==> src/rtl/div_frontend.sv <==
// div_frontend: request/response wrapper around an unsigned sequential divider.
// It converts signed operands to magnitudes and restores the result signs.
// It bypasses the divider for a zero divisor and abandons a divider that stalls.
module div_frontend #(
  parameter int BLANK_CYCLES   = 2,
  parameter int TIMEOUT_CYCLES = 48
) (
  input  logic        clk,
  input  logic        rst_n,
  input  logic        req_valid,
  output logic        req_ready,
  input  logic [31:0] req_dividend,
  input  logic [31:0] req_divisor,
  input  logic        req_signed,
  output logic [31:0] div_dividend,
  output logic [31:0] div_divisor,
  input  logic        div_done,
  input  logic [31:0] div_quotient,
  input  logic [31:0] div_remainder,
  output logic        rsp_valid,
  input  logic        rsp_ready,
  output logic [31:0] rsp_quotient,
  output logic [31:0] rsp_remainder,
  output logic        rsp_dbz,
  output logic        rsp_timeout
);

  localparam int CW = $clog2(TIMEOUT_CYCLES + 1);
  localparam logic [CW-1:0] BLANK_LAST   = CW'(BLANK_CYCLES - 1);
  localparam logic [CW-1:0] TIMEOUT_LAST = CW'(TIMEOUT_CYCLES - 1);

  typedef enum logic [1:0] {
    IDLE  = 2'd0,
    ISSUE = 2'd1,
    WAIT  = 2'd2,
    RESP  = 2'd3
  } state_t;

  state_t        r_state;
  state_t        w_next;
  logic [CW-1:0] r_cnt;
  logic [31:0]   r_div_dividend;
  logic [31:0]   r_div_divisor;
  logic          r_q_neg;
  logic          r_r_neg;
  logic [31:0]   r_rsp_q;
  logic [31:0]   r_rsp_r;
  logic          r_dbz;
  logic          r_timeout;

  logic          w_accept;
  logic          w_div_zero;
  logic          w_dvd_neg;
  logic          w_dvs_neg;
  logic [31:0]   w_dvd_mag;
  logic [31:0]   w_dvs_mag;
  logic          w_timeout_hit;
  logic          w_issue_end;
  logic          w_capture;
  logic          w_abandon;
  logic [31:0]   w_corr_q;
  logic [31:0]   w_corr_r;

  // Operand conditioning: a negative signed operand is replaced by its magnitude.
  // The most negative value maps to 32'h80000000, which the unsigned divider handles.
  assign w_accept   = req_valid && (r_state == IDLE);
  assign w_div_zero = (req_divisor == 32'd0);
  assign w_dvd_neg  = req_signed && req_dividend[31];
  assign w_dvs_neg  = req_signed && req_divisor[31];
  assign w_dvd_mag  = w_dvd_neg ? (32'd0 - req_dividend) : req_dividend;
  assign w_dvs_mag  = w_dvs_neg ? (32'd0 - req_divisor)  : req_divisor;

  // The counter runs from 0 on entry to ISSUE.
  // The last blanking cycle and the last allowed cycle are both decoded from it.
  assign w_timeout_hit = (r_cnt == TIMEOUT_LAST);
  assign w_issue_end   = (r_cnt == BLANK_LAST);

  // A done seen in WAIT takes priority over a timeout on the same edge.
  assign w_capture = (r_state == WAIT) && div_done;
  assign w_abandon = ((r_state == ISSUE) || (r_state == WAIT)) && !w_capture && w_timeout_hit;

  // Result sign restoration from the flags latched at accept.
  assign w_corr_q = r_q_neg ? (32'd0 - div_quotient)  : div_quotient;
  assign w_corr_r = r_r_neg ? (32'd0 - div_remainder) : div_remainder;

  // State register.
  always_ff @(posedge clk or negedge rst_n) begin
    if (!rst_n) begin
      r_state <= IDLE;
    end else begin
      r_state <= w_next;
    end
  end

  // Next-state logic. ISSUE blanks div_done until the divider has seen the new operands.
  always_comb begin
    w_next = r_state;
    case (r_state)
      IDLE: begin
        if (w_accept) begin
          w_next = w_div_zero ? RESP : ISSUE;
        end
      end
      ISSUE: begin
        if (w_timeout_hit) begin
          w_next = RESP;
        end else if (w_issue_end) begin
          w_next = WAIT;
        end
      end
      WAIT: begin
        if (w_capture || w_timeout_hit) begin
          w_next = RESP;
        end
      end
      RESP: begin
        if (rsp_ready) begin
          w_next = IDLE;
        end
      end
      default: w_next = IDLE;
    endcase
  end

  // Cycle counter: cleared on accept, advanced while the divider is busy.
  always_ff @(posedge clk or negedge rst_n) begin
    if (!rst_n) begin
      r_cnt <= '0;
    end else if (w_accept) begin
      r_cnt <= '0;
    end else if ((r_state == ISSUE) || (r_state == WAIT)) begin
      r_cnt <= r_cnt + CW'(1);
    end
  end

  // Divider operands and sign flags change only on a real (non-zero divisor) accept.
  // Holding them otherwise keeps the divider from restarting.
  always_ff @(posedge clk or negedge rst_n) begin
    if (!rst_n) begin
      r_div_dividend <= 32'd0;
      r_div_divisor  <= 32'd0;
      r_q_neg        <= 1'b0;
      r_r_neg        <= 1'b0;
    end else if (w_accept && !w_div_zero) begin
      r_div_dividend <= w_dvd_mag;
      r_div_divisor  <= w_dvs_mag;
      r_q_neg        <= w_dvd_neg ^ w_dvs_neg;
      r_r_neg        <= w_dvd_neg;
    end
  end

  // Response registers are loaded from the bypass, the divider or the timeout.
  // They are held through RESP; the flags clear on handshake.
  always_ff @(posedge clk or negedge rst_n) begin
    if (!rst_n) begin
      r_rsp_q   <= 32'd0;
      r_rsp_r   <= 32'd0;
      r_dbz     <= 1'b0;
      r_timeout <= 1'b0;
    end else if (w_accept && w_div_zero) begin
      r_rsp_q   <= 32'hFFFF_FFFF;
      r_rsp_r   <= req_dividend;
      r_dbz     <= 1'b1;
      r_timeout <= 1'b0;
    end else if (w_capture) begin
      r_rsp_q   <= w_corr_q;
      r_rsp_r   <= w_corr_r;
      r_dbz     <= 1'b0;
      r_timeout <= 1'b0;
    end else if (w_abandon) begin
      r_rsp_q   <= 32'd0;
      r_rsp_r   <= 32'd0;
      r_dbz     <= 1'b0;
      r_timeout <= 1'b1;
    end else if ((r_state == RESP) && rsp_ready) begin
      r_dbz     <= 1'b0;
      r_timeout <= 1'b0;
    end
  end

  assign req_ready     = (r_state == IDLE);
  assign rsp_valid     = (r_state == RESP);
  assign div_dividend  = r_div_dividend;
  assign div_divisor   = r_div_divisor;
  assign rsp_quotient  = r_rsp_q;
  assign rsp_remainder = r_rsp_r;
  assign rsp_dbz       = r_dbz;
  assign rsp_timeout   = r_timeout;

endmodule

==> config.mk <==
export PLATFORM = ihp-sg13g2
export DESIGN_NAME = div_frontend
export DESIGN_NICKNAME = d
export VERILOG_FILES = /design/src/rtl/div_frontend.sv
export SDC_FILE = /design/constraint.sdc
export NUM_CORES = 1
export LEC_CHECK = 0
export ABC_AREA = 1
export BUFFER_PORTS_ARGS = -buffer_cell sg13g2_buf_4
export CAP_MARGIN = 20
export CORE_UTILIZATION = 54
export DETAILED_ROUTE_END_ITERATION = 16
export PLACE_DENSITY = 0.9
export SYNTH_ARGS = -nofsm -noshare
export SYNTH_HDL_FRONTEND = slang
export SYNTH_SLANG_ARGS = --single-unit
==> constraint.sdc <==
create_clock -name clk -period 3.15 [get_ports clk]
set_input_delay 0.63 -clock clk [delete_from_list [all_inputs] [get_ports clk]]
set_output_delay 0.63 -clock clk [all_outputs]
set_load 0.01 [all_outputs]
==> ihp-sg13g2_excerpts/config.mk <==
# From ihp-sg13g2/config.mk (excerpt)
# A value set with ?= is a default, which the design's own settings replace.
export DONT_USE_CELLS += \
sg13g2_lgcp_1 \
sg13g2_sighold \
sg13g2_slgcp_1 \
sg13g2_dfrbp_2
export IO_PLACER_V ?= Metal2
export IO_PLACER_H ?= Metal3
export MIN_ROUTING_LAYER    ?= Metal2
export MAX_ROUTING_LAYER    ?= Metal5
==> ihp-sg13g2_excerpts/tech.lef <==
# From ihp-sg13g2/lef/sg13g2_tech.lef (excerpt)
LAYER Metal2
  TYPE ROUTING ;
  DIRECTION VERTICAL ;
  PITCH 0.48 ;
  WIDTH 0.20 ;
END Metal2
LAYER Metal3
  TYPE ROUTING ;
  DIRECTION HORIZONTAL ;
  PITCH 0.42 ;
  WIDTH 0.20 ;
END Metal3
LAYER Metal4
  TYPE ROUTING ;
  DIRECTION VERTICAL ;
  PITCH 0.48 ;
  WIDTH 0.20 ;
END Metal4
LAYER Metal5
  TYPE ROUTING ;
  DIRECTION HORIZONTAL ;
  PITCH 0.42 ;
  WIDTH 0.20 ;
END Metal5
# From ihp-sg13g2/lef/sg13g2_stdcell.lef (excerpt)
SITE CoreSite
  CLASS CORE ;
  SIZE 0.48 BY 3.78 ;
END CoreSite
==> ihp-sg13g2_excerpts/setRC.tcl <==
# From ihp-sg13g2/setRC.tcl (excerpt)
# kohm/um and pF/um, for estimates until the routed wires are extracted.
set_layer_rc -layer Metal2 -resistance 2.53519E-03 -capacitance 1.69121E-04
set_layer_rc -layer Metal3 -resistance 1.54329E-03 -capacitance 1.82832E-04
set_layer_rc -layer Metal4 -resistance 6.31424E-04 -capacitance 1.66454E-04
set_layer_rc -layer Metal5 -resistance 6.84051E-04 -capacitance 8.57431E-05
set_wire_rc -signal -resistance 2.07259E-03 -capacitance 1.73072E-04
set_wire_rc -clock -resistance 2.48603E-03 -capacitance 1.44812E-04
==> ihp-sg13g2_excerpts/cells.lib <==
/* Parts of the Liberty data used for synthesis and timing (excerpt, values as in the source). It
   holds, for a selection of cell families, the type with the most total area after synthesis of the
   first run. Some cells of the worst setup path after layout of the first run are included. Some of
   that path's arcs have their delay table, in full. Everything else is left out. */
/* ihp-sg13g2/lib/sg13g2_stdcell_typ_1p20V_25C.lib */
library (sg13g2_stdcell_typ_1p20V_25C) {
  delay_model : table_lookup;
  capacitive_load_unit (1,pf);
  leakage_power_unit : "1pW";
  time_unit : "1ns";
  voltage_unit : "1V";
  nom_temperature : 25;
  nom_voltage : 1.2;
  operating_conditions (sg13g2_stdcell_typ_1p20V_25C) {
    process : 1;
    temperature : 25;
    voltage : 1.2;
  }
  lu_table_template (TIMING_DELAY_7x7ds1) {
    variable_1 : input_net_transition;
    variable_2 : total_output_net_capacitance;
  }
  cell (sg13g2_a21oi_1) {
    area : 9.072;
    cell_leakage_power : 114.477;
    pin (Y) {
      direction : "output";
      function : "!((A1*A2)+B1)";
      max_capacitance : 0.3;
      timing () {
        related_pin : "A1";
        timing_sense : negative_unate;
        timing_type : combinational;
        cell_fall (TIMING_DELAY_7x7ds1) {
          index_1 ("0.0186, 0.0966, 0.174, 0.3294, 0.6408, 1.263, 2.5074");
          index_2 ("0.001, 0.0234, 0.039, 0.0648, 0.108, 0.18, 0.3");
          values ( \
            "0.0394872, 0.134277, 0.198303, 0.303911, 0.480465, 0.77393, 1.26324", \
            "0.0686326, 0.176287, 0.240891, 0.346468, 0.522885, 0.816986, 1.30587", \
            "0.0868663, 0.213236, 0.281434, 0.38842, 0.564757, 0.85844, 1.34795", \
            "0.112125, 0.271752, 0.351187, 0.467424, 0.647851, 0.941855, 1.43065", \
            "0.147382, 0.359059, 0.459309, 0.598676, 0.801644, 1.10879, 1.59943", \
            "0.194549, 0.483526, 0.615471, 0.796653, 1.04631, 1.40214, 1.92879", \
            "0.256659, 0.649864, 0.832757, 1.07519, 1.40579, 1.85542, 2.48437" \
          );
        }
      }
    }
    pin (A1) {
      direction : "input";
      capacitance : 0.00301392;
    }
    pin (A2) {
      direction : "input";
      capacitance : 0.00304949;
    }
    pin (B1) {
      direction : "input";
      capacitance : 0.00287829;
    }
  }
  cell (sg13g2_buf_1) {
    area : 7.2576;
    pin (X) {
      direction : "output";
      function : "A";
      max_capacitance : 0.3;
      timing () {
        related_pin : "A";
        timing_sense : positive_unate;
        timing_type : combinational;
        cell_rise (TIMING_DELAY_7x7ds1) {
          index_1 ("0.0186, 0.0966, 0.174, 0.3294, 0.6408, 1.263, 2.5074");
          index_2 ("0.001, 0.0234, 0.039, 0.0648, 0.108, 0.18, 0.3");
          values ( \
            "0.0497009, 0.115315, 0.158891, 0.230819, 0.350969, 0.551218, 0.884669", \
            "0.0829743, 0.149228, 0.192875, 0.26469, 0.385024, 0.585176, 0.91895", \
            "0.103788, 0.170779, 0.214343, 0.286279, 0.406452, 0.606907, 0.940268", \
            "0.132908, 0.202704, 0.246186, 0.317797, 0.437829, 0.63809, 0.971759", \
            "0.172056, 0.249008, 0.292117, 0.363637, 0.483223, 0.683356, 1.01661", \
            "0.224761, 0.315172, 0.358203, 0.429152, 0.5489, 0.747993, 1.08054", \
            "0.295565, 0.406667, 0.45348, 0.525325, 0.64542, 0.845755, 1.1786" \
          );
        }
      }
    }
    pin (A) {
      direction : "input";
      capacitance : 0.00226339;
    }
  }
  cell (sg13g2_dfrbpq_1) {
    area : 48.9888;
    cell_leakage_power : 510.516;
    pin (Q) {
      direction : "output";
      function : "IQ";
      max_capacitance : 0.3;
    }
    pin (CLK) {
      direction : "input";
      capacitance : 0.00276968;
    }
    pin (D) {
      direction : "input";
      capacitance : 0.00141962;
    }
    pin (RESET_B) {
      direction : "input";
      capacitance : 0.00508666;
    }
    ff (IQ,IQN) {
      clear : "RESET_B'";
      clocked_on : "CLK";
      next_state : "D";
    }
  }
  cell (sg13g2_nand2_1) {
    area : 7.2576;
    cell_leakage_power : 81.2456;
    pin (Y) {
      direction : "output";
      function : "!(A*B)";
      max_capacitance : 0.3;
    }
    pin (A) {
      direction : "input";
      capacitance : 0.00288593;
    }
    pin (B) {
      direction : "input";
      capacitance : 0.00297812;
    }
  }
  cell (sg13g2_nor2_1) {
    area : 7.2576;
    cell_leakage_power : 82.9235;
    pin (Y) {
      direction : "output";
      function : "!(A+B)";
      max_capacitance : 0.3;
    }
    pin (A) {
      direction : "input";
      capacitance : 0.00304068;
    }
    pin (B) {
      direction : "input";
      capacitance : 0.00291906;
    }
  }
}
# ---- Word-level counts from Yosys, hierarchy flattened
# Cells that the tools add are included.
dict set report totals {
  word_cells 69
  output_inout_bits 132
  inputBits 134
  regBits 140
}
dict set report classes {
  bitwise_logic 1
  n_eq_ne 9
  n_reduce_logical 19
  n_addsub 5
  mux 25
}
# op count
set op_table {}
lappend op_table {{$mux W32} 9}
lappend op_table {{$sub A1 B32 Y32 const A} 4}
lappend op_table {{$logic_not A32 Y1} 1}
lappend op_table {{$mux W2} 6}
lappend op_table {{$mux W6} 2}
lappend op_table {{$logic_and A1 B1 Y1} 9}
lappend op_table {{$pmux W2 S4} 1}
lappend op_table {{$mux W1} 7}
lappend op_table {{$add A6 B1 Y6 const B} 1}
lappend op_table {{$eq A6 B1 Y1 const B} 1}
lappend op_table {{$eq A6 B6 Y1 const B} 1}
lappend op_table {{$ne A2 B1 Y1 const B} 3}
lappend op_table {{$eq A2 B2 Y1 const B} 2}
lappend op_table {{$reduce_and A4 Y1} 1}
lappend op_table {{$reduce_bool A4 Y1} 1}
lappend op_table {{$ne A3 B3 Y1 const B} 1}
lappend op_table {{$reduce_bool A3 Y1} 1}
lappend op_table {{$eq A2 B1 Y1 const B} 1}
lappend op_table {{$logic_not A1 Y1} 2}
lappend op_table {{$logic_not A2 Y1} 1}
lappend op_table {{$logic_or A1 B1 Y1} 2}
lappend op_table {{$reduce_bool A2 Y1} 1}
lappend op_table {{$xor A1 B1 Y1} 1}

# ---- Longest topological paths before layout
# Gate-level depths: netlist of the first run.
dict set report logic_depth {
  ltp_word 8
  ltp_mapped 20
  depth_no_buf 20
}

# ---- Worst setup path after synthesis of the first run
# No wires, ideal clock.
dict set report synth_timing {
  path_type {input to register}
  startpoint {in req_divisor[1]}
  endpoint {reg r_rsp_r[20] (netlist: rsp_remainder[20])}
  required_ps 3029
  setup_time_ps 121
  n_path_buf 2
  path_slack_ps 721
  stages 16
  arrival_ps 2309
  path_cell_list {nor2_2 -> nand4_1 -> nor3_2 -> nand4_1 -> nor3_2 -> nand3_1 -> nor3_2 -> nand4_1 -> nor3_2 -> nand3_1 -> buf_4 -> nand2_2 -> inv_4 -> buf_8 -> nand2_1 -> nand2_1}
}
dict set report synth_via {
  elab_chain_len 3
  word_cells_on_any_way 4
  classes_between {1 x mux; 3 x reduce/logical}
}
# item line
set synth_rtl {}
lappend synth_rtl {{start: declaration} 13} ;# input logic [31:0] req_divisor,
lappend synth_rtl {{$logic_not A32 Y1 *} 67} ;# assign w_div_zero = (req_divisor == 32'd0);
lappend synth_rtl {{$logic_and A1 B1 Y1 *} 160} ;# end else if (w_accept && w_div_zero) begin
lappend synth_rtl {{$reduce_bool A3 Y1 (no line) or $mux W32 (tied branches)} n/a}
lappend synth_rtl {{end signal: assignment} 162} ;# r_rsp_r <= req_dividend;
lappend synth_rtl {{end signal: assignment} 167} ;# r_rsp_r <= w_corr_r;
lappend synth_rtl {{end: declaration} 47} ;# logic [31:0] r_rsp_r;
# Every way passes the cells marked *; elsewhere a longest branch is shown, timed or not.
# A chain may end at the register's enable or synchronous reset.

# ---- Worst setup path in the final report of the first run
dict set report layout_timing {
  startpoint {in req_divisor[1]}
  endpoint {reg r_rsp_r[2] (netlist: rsp_remainder[2])}
}
# The elaborated chain is that of the path after synthesis.

# ---- Cells and area after synthesis of the first run, for the excerpt's cell types
# lib_cell count area_um2
set synth_cell_usage {}
lappend synth_cell_usage {dfrbpq_1 140 6858.4}
lappend synth_cell_usage {a21oi_1 127 1152.1}
lappend synth_cell_usage {nand2_1 154 1117.7}
lappend synth_cell_usage {nor2_1 144 1045.1}
lappend synth_cell_usage {buf_1 25 181.4}
lappend synth_cell_usage {{other types (26)} 559 5261.3}
lappend synth_cell_usage {total 1149 15616.0}

# ---- Cell delays on the worst setup path of the routed design of the first run
# With extracted wires. A load is pins plus wire; the timer also models wire resistance, so a delay can differ from the table's value at that load.
dict set report layout_path_start {
  path_type {input to register}
  input_arrival_ns 0.6300
}
# lib_cell pins edges input_wire_delay_ns input_slew_ns fanout output_load_pF cell_delay_ns
set layout_arcs {}
lappend layout_arcs {buf_4 A->X fall->fall 0.0001 0.0002 2 0.0164 0.0642}
lappend layout_arcs {nor2_2 A->Y fall->rise 0.0001 0.0262 3 0.0117 0.0739}
lappend layout_arcs {nand4_1 A->Y rise->fall 0.0001 0.0639 3 0.0158 0.1935}
lappend layout_arcs {nor3_2 C->Y fall->rise 0.0002 0.2029 3 0.0130 0.1494}
lappend layout_arcs {nand4_1 A->Y rise->fall 0.0002 0.1356 3 0.0141 0.2060}
lappend layout_arcs {nor3_2 C->Y fall->rise 0.0002 0.1934 3 0.0201 0.1839}
lappend layout_arcs {nand3_1 A->Y rise->fall 0.0004 0.1740 3 0.0214 0.2375}
lappend layout_arcs {nor3_2 C->Y fall->rise 0.0003 0.2149 4 0.0189 0.1826}
lappend layout_arcs {nand4_1 A->Y rise->fall 0.0000 0.1699 3 0.0162 0.2366}
lappend layout_arcs {nor3_2 C->Y fall->rise 0.0003 0.2192 4 0.0200 0.1895}
lappend layout_arcs {nand3_1 A->Y rise->fall 0.0005 0.1774 3 0.0186 0.2179}
lappend layout_arcs {buf_1 A->X fall->fall 0.0003 0.1984 8 0.0354 0.1949}
lappend layout_arcs {inv_2 A->Y fall->rise 0.0008 0.1164 5 0.0311 0.1008}
lappend layout_arcs {buf_1 A->X rise->rise 0.0001 0.0875 6 0.0333 0.1725}
lappend layout_arcs {a21oi_1 A1->Y rise->fall 0.0006 0.1415 1 0.0052 0.1016}
lappend layout_arcs {nand2_1 A->Y fall->rise 0.0000 0.0692 1 0.0025 0.0416}
dict set report layout_path_end {
  arrival_ns 3.1806
  required_ns 3.4000
  path_slack_ns 0.2194
}

==> flow_metrics.env, run 1 <==
export IMPL_status="finished with violations"
export IMPL_failed_checks="max-fanout violations"
export IMPL_final_max_slew_viol_count=0
export IMPL_cts_path_max_buffers=3
export IMPL_cp_cell_sequence="buf_4 > nor2_2 > nand4_1 > nor3_2 > nand4_1 > nor3_2 > nand3_1 > nor3_2 > nand4_1 > nor3_2 > nand3_1 > buf_1 > inv_2 > buf_1 > a21oi_1 > nand2_1"
export IMPL_clkPwrFrac=0.250
export IMPL_yosysUniqueCellTypes=31
export IMPL_slowest_stage="nand3_1"
export IMPL_cp_max_fo=8
export IMPL_cts_resized_gates=0
export IMPL_wire_per_inst_um=27.7
export IMPL_worst_pin_slew_ns=0.320
export IMPL_max_freq_ghz=0.341
export IMPL_final_cells=1522
export IMPL_synth_most_common_cell="nand2_1"
export IMPL_finalHoldViolations=0
export IMPL_die_y_um=205
export IMPL_power_frac_seq=0.445
export IMPL_core_area_um2=28200
export IMPL_drive_gt1_frac=0.237
export IMPL_required_ns=3.40
export IMPL_endpoint_kind="flop"
export IMPL_cp_arrival_ns=3.18
export IMPL_cts_tree="done"
export IMPL_wl_metal3_um=16800
export IMPL_dr_wl_metal4_um=2960
export IMPL_irDropWorstVdd_mv=9.67
export IMPL_p_sw_w=0.00233
export IMPL_crit_top_cell="nor3_2"
export IMPL_hpwl_um=33500
export IMPL_dp_cells=1461
export IMPL_antennaDiodeCount=0
export IMPL_antenna_found_initial=0
export IMPL_seq_area_frac_synth=0.439
export IMPL_ctsHoldBuffers=0
export IMPL_portBuffers=265
export IMPL_dr_pass1_iters=5
export IMPL_metal2_length_um=22300
export IMPL_finalWorstSetupSlack_ns=0.219
export IMPL_relSlewSlack=0.872
export IMPL_power_leakage_nw=620
export IMPL_synth_top_flop_cell="dfrbpq_1"
export IMPL_num_rows=44
export IMPL_synthTopCellsByCount="nand2_1 (154), inv_1 (149), nor2_1 (144), dfrbpq_1 (140), a21oi_1 (127)"
export IMPL_gp_congestion=0.557
export IMPL_synthTopCellsByArea="dfrbpq_1 (44%), a21oi_1 (7.4%), nand2_1 (7.2%)"
export IMPL_dieArea_um2=42000
export IMPL_htree_levels=5
export IMPL_start_kind="primary input"
export IMPL_cts_buffers_inserted=49
export IMPL_powerDensity_nw_per_um2=409
export IMPL_critPathTopFamily="simple AND/OR/NAND/NOR gates"
export IMPL_path_class="in2reg"
export IMPL_num_fill_cells=1213
export IMPL_max_cap_violations=0
export IMPL_hold_class="reg2reg"
export IMPL_skew_ns=0.00603
export IMPL_grt_max_degree=17
export IMPL_detail_route_iter0_violations=644
export IMPL_syn_cell_area_um2=15600
export IMPL_overflow=0
export IMPL_finalCritPeriodShare=0.930
export IMPL_drv_fanout=1
export IMPL_combPwrFrac=0.305
export IMPL_critical_path_max_stage_delay_ns=0.24
export IMPL_vias=9218
export IMPL_critPathBufInv=4
export IMPL_synth_cells=1149
export IMPL_synth_area_leader_cell="dfrbpq_1"
export IMPL_syn_nets=1283
export IMPL_rsz0062_at_grt="no"
export IMPL_post_synth_top_area_fraction=0.439
export IMPL_clock_latency_ns=0.37
export IMPL_top_level_ports=266
export IMPL_start_util=0.554
export IMPL_root_buffer="buf_8"
export IMPL_switching_share=0.268
export IMPL_grt_pass1_wl_um=63800
export IMPL_die_x_um=205
export IMPL_wl_um=42100
export IMPL_ant_nets=0
export IMPL_n_tap_cell=0
export IMPL_grt_pass1_vias=9029
export IMPL_avgSynthCellArea_um2=13.6
export IMPL_cts_setup_buffers=0
export IMPL_ys_warn_count=1
export IMPL_period_minus_slack_ns=2.93
export IMPL_syn_to_final_growth_pct=35.7
export IMPL_p_total_w=0.00867
export IMPL_track_usage=0.133
export IMPL_avgViaCountPerCell=6.06
export IMPL_drc=0
export IMPL_pre_cts_slack_ns=-0.0266
export IMPL_p_int_w=0.00634
export IMPL_setup_viol=0
export IMPL_cts_sinks=140
export IMPL_synth_seq_cells=140
export IMPL_finalNetCount=1646
export IMPL_clkTransAtPathRegs_ns=0.02
-- cell usage in the layout (no fill, tap or decap) --
cell type,count
buf_4,267
inv_1,161
nand2_1,154
nor2_1,144
dfrbpq_1,140
a21oi_1,127
buf_1,93
nand3_1,89
o21ai_1,78
xnor2_1,45
buf_8,33
nand3b_1,29
nor2b_1,26
nand2_2,18
buf_16,16
nor3_1,15
nand4_1,13
a22oi_1,13
nand2b_1,12
nor2_2,11
xor2_1,11
nor3_2,6
buf_2,4
inv_2,3
and2_1,3
a21o_1,3
nor4_1,2
and3_1,2
or2_1,1
nor2b_2,1
inv_4,1
a221oi_1,1
-- cells by family (layout without fill, tap and decap cells) --
kind of cell    Yosys count  after routing  share of synthesized area
simple gates            526            526                      0.286
flops                   140            140                      0.439
buf+inv                 205            578                     0.0910
xor+xnor                 56             56                     0.0521
compound gates          222            222                      0.131
-- metal layers --
layer   track usage  vias up  part of all wire
Metal1            -     4574                 -
Metal2        0.354     4216              0.53
Metal3        0.187      426              0.40
Metal4       0.0119        2             0.070
Metal5            0        -           0.00071
-- stage by stage --
step | instance area (µm²) | hold slack, ns | utilization | setup TNS [ns]
after floorplan | 15600 | 0.273 | - | 0
after global placement | 19600 | 0.284 | 0.696 | 0
after detailed placement | 19600 | 0.288 | 0.696 | -0.100
after CTS | 21200 | 0.300 | 0.752 | 0
after global routing | 21200 | 0.312 | 0.752 | 0
final | 21200 | 0.298 | 0.752 | 0
-- state kept, by name (all words and copies together) (netlist names) --
register       cells
rsp_timeout        1
r_q_neg            1
div_dividend      32
r_cnt              6
r_state            2
div_divisor       32
rsp_dbz            1
rsp_quotient      32
r_r_neg            1
rsp_remainder     32
-- worst reg2reg max path: cells and delay by family (launching register included) --
kind | cells | stage delay, ns
buffers and inverters | 6 | 0.69
AND/OR/NAND/NOR | 8 | 0.76
flip-flops | 1 | 0.21
-- path summary, 6_finish.rpt --
kind | end | cells past startpoint | slack [ns] | from
hold / removal | rsp_remainder[0] | 2 | 0.30 | rsp_remainder[0]
setup / recovery | rsp_remainder[2] | 16 | 0.22 | req_divisor[1]
max in group asynchronous | div_dividend[12] | 4 | 1.94 | rst_n
setup reg to reg | rsp_quotient[25] | 14 | 1.36 | r_cnt[0]
hold reg to reg | rsp_remainder[0] | 2 | 0.30 | rsp_remainder[0]
min in group asynchronous | rsp_quotient[25] | 2 | 0.63 | rst_n
-- layout make-up --
type / instances / area, µm² / share of cell area
Clock inverter: 12 / 65.3 / 0.00308
Clock buffer: 49 / 1500 / 0.0710
Multi-Input combinational cell: 804 / 7340 / 0.346
Inverter: 153 / 844 / 0.0398
Timing Repair Buffer: 364 / 4590 / 0.216
Sequential cell: 140 / 6860 / 0.324
-- power groups by stage --
stage	registers, W	clock network, W	logic, W
after floorplan	0.00389	0	0.00110
after global placement	0.00385	0	0.00252
after detailed placement	0.00386	0	0.00261
after CTS	0.00386	0.00218	0.00265
after global routing	0.00391	0.00226	0.00288
final	0.00386	0.00217	0.00264
Note: power is estimated with default switching activity, not from simulation.
==> run 2: changes to the inputs <==
--- a/config.mk
+++ b/config.mk
@@ -11,6 +11,7 @@
 export CORE_UTILIZATION = 54
 export DETAILED_ROUTE_END_ITERATION = 16
 export PLACE_DENSITY = 0.9
+export REMOVE_ABC_BUFFERS = 1
 export SYNTH_ARGS = -nofsm -noshare
 export SYNTH_HDL_FRONTEND = slang
 export SYNTH_SLANG_ARGS = --single-unit
==> run 2 against run 1 <==
The run still ends with max-fanout violations unresolved. Worst hold slack worse by 0.0014 ns. Via count down 0.88%. First-iteration DRC count up 5.6%. Fmax up 1.7%. Sequential share of layout area about the same. Global-route usage down 0.31 points. Combinational power about the same. Register-to-register slack worse by 0.14 ns. Non-clock buffer count down 1. Critical path type unchanged.
==> flow_metrics.env, run 2 (synthesis results as in run 1) <==
export IMPL_clkTransAtPathRegs_ns=0.03
export IMPL_power_leakage_nw=617
export IMPL_die_y_um=205
export IMPL_root_buffer="buf_8"
export IMPL_ff2ff_path_depth=15
export IMPL_die_x_um=205
export IMPL_cts_buffers_inserted=49
export IMPL_portBuffers=265
export IMPL_cp_depth=16
export IMPL_pre_cts_slack_ns=-0.143
export IMPL_drc=0
export IMPL_hpwl_um=32100
export IMPL_ant_nets=0
export IMPL_num_rows=44
export IMPL_start_kind="primary input"
export IMPL_failed_checks="max-fanout violations"
export IMPL_grt_max_degree=17
export IMPL_finalHoldViolations=0
export IMPL_worst_pin_slew_ns=0.257
export IMPL_drive_gt1_frac=0.238
export IMPL_grt_pass1_wl_um=62900
export IMPL_track_usage=0.130
export IMPL_period_minus_slack_ns=2.88
export IMPL_final_max_slew_viol_count=0
export IMPL_drv_fanout=1
export IMPL_critPathBufInv=4
export IMPL_critical_path_max_stage_delay_ns=0.26
export IMPL_top_level_ports=266
export IMPL_p_total_w=0.00867
export IMPL_setup_viol=0
export IMPL_irDropWorstVdd_mv=5.62
export IMPL_final_common_cell="buf_4"
export IMPL_finalWorstSetupSlack_ns=0.269
export IMPL_core_area_um2=28200
export IMPL_final_cell_mix="buf_4 (268), inv_1 (161), nand2_1 (154)"
export IMPL_cp_arrival_ns=3.13
export IMPL_htree_levels=5
export IMPL_cp_cell_sequence="buf_4 > nor2_2 > nand4_1 > nor3_2 > nand4_1 > nor3_2 > nand3_1 > nor3_2 > nand4_1 > nor3_2 > a21oi_1 > buf_2 > buf_1 > buf_1 > nor2_1 > a21oi_1"
export IMPL_max_cap_violations=0
export IMPL_clock_latency_ns=0.37
export IMPL_slowest_stage="nand4_1"
export IMPL_vias=9137
export IMPL_dieArea_um2=42000
export IMPL_avgViaCountPerCell=6.01
export IMPL_cp_max_fo=7
export IMPL_overflow=0
export IMPL_r2r_start="r_cnt[0]"
export IMPL_powerDensity_nw_per_um2=409
export IMPL_gp_congestion=0.561
export IMPL_dr_wl_metal4_um=2520
export IMPL_antennaDiodeCount=0
export IMPL_wire_per_inst_um=26.9
export IMPL_relSlewSlack=0.898
export IMPL_rrSetupSlack_ns=1.22
export IMPL_antenna_found_initial=0
export IMPL_status="finished with violations"
export IMPL_metal2_length_um=20900
export IMPL_critPathTopFamily="simple AND/OR/NAND/NOR gates"
export IMPL_cp_startpoint="req_divisor[1]"
export IMPL_hold_class="reg2reg"
export IMPL_syn_to_final_growth_pct=35.7
export IMPL_timing_rr_end="rsp_quotient[13]"
export IMPL_ctsHoldBuffers=0
export IMPL_wl_um=40900
export IMPL_fin_tns_setup_ns=0
export IMPL_crit_top_cell="nor3_2"
export IMPL_detail_route_iter0_violations=680
export IMPL_max_freq_ghz=0.347
export IMPL_cts_path_max_buffers=3
export IMPL_finalCritPeriodShare=0.914
export IMPL_endpoint_kind="flop"
export IMPL_wl_metal3_um=17500
export IMPL_path_class="in2reg"
export IMPL_cts_tree="done"
export IMPL_dr_pass1_iters=5
export IMPL_finalNetCount=1645
export IMPL_rsz0062_at_grt="no"
export IMPL_critPathCapture="div_divisor[9]"
export IMPL_whs_ns=0.296
export IMPL_cts_sinks=140
export IMPL_skew_ns=0.00805
export IMPL_start_util=0.554
export IMPL_required_ns=3.40
export IMPL_n_tap_cell=0
export IMPL_grt_pass1_vias=8923
==> run 2: changes by cell type in the layout (fill, tap and decap cells not counted) <==
cell	before	now
buf_1	93	90
buf_2	4	5
buf_4	267	268
==> run 2: worst min-delay path, stage by stage (launching register included) <==
cell and delay (ns):
dfrbpq_1 0.18, nand2_2 0.04, nand2_1 0.04
==> run 2: how the worst min path moves through the flow <==
stage | from | to | slack, ns | depth (start not counted)
final | rsp_remainder[28] | rsp_remainder[28] | 0.30 | 2
after detailed placement | rsp_remainder[20] | rsp_remainder[20] | 0.29 | 2
after CTS | div_dividend[31] | div_dividend[31] | 0.29 | 2
after global routing | div_dividend[31] | div_dividend[31] | 0.30 | 2
after floorplan | r_cnt[5] | r_cnt[5] | 0.27 | 1
after global placement | div_dividend[31] | div_dividend[31] | 0.28 | 2
==> run 2: timing repair <==
item                       CTS  global route
resized for setup            0             0
setup endpoints to repair    0            27
setup buffers                0             2
==> run 2: through the flow <==
step | utilization | cell area (µm²) | std cells
2_1_floorplan | - | 15000 | 1097
3_3_place_gp | 0.696 | 19600 | 1458
3_5_place_dp | 0.696 | 19600 | 1458
4_1_cts | 0.751 | 21200 | 1519
5_1_grt | 0.752 | 21200 | 1521
6_report | 0.752 | 21200 | 1521
==> run 2: layout make-up <==
type | instances | area [µm²]
multi-input cells | 804 | 7340
fillers | 1219 | 6980
flip-flops and latches | 140 | 6860
repair buffers | 363 | 4590
clock buffers | 49 | 1500
inverters | 153 | 844
clock inverters | 12 | 65.3
==> run 2: power breakdown <==
| group | total, W | switching, W | internal [W] |
|---|---|---|---|
| combinational | 0.00262 | 0.00130 | 0.00132 |
| sequential | 0.00386 | 0.000352 | 0.00350 |
| clock | 0.00220 | 0.000681 | 0.00152 |
==> run 2: metal layers <==
metal / vias to the layer above / GRT usage / part of all wire
Metal5: - / 0 / 0.00029
Metal4: 6 / 0.00774 / 0.062
Metal3: 379 / 0.195 / 0.43
Metal2: 4184 / 0.333 / 0.51
Metal1: 4568 / - / -
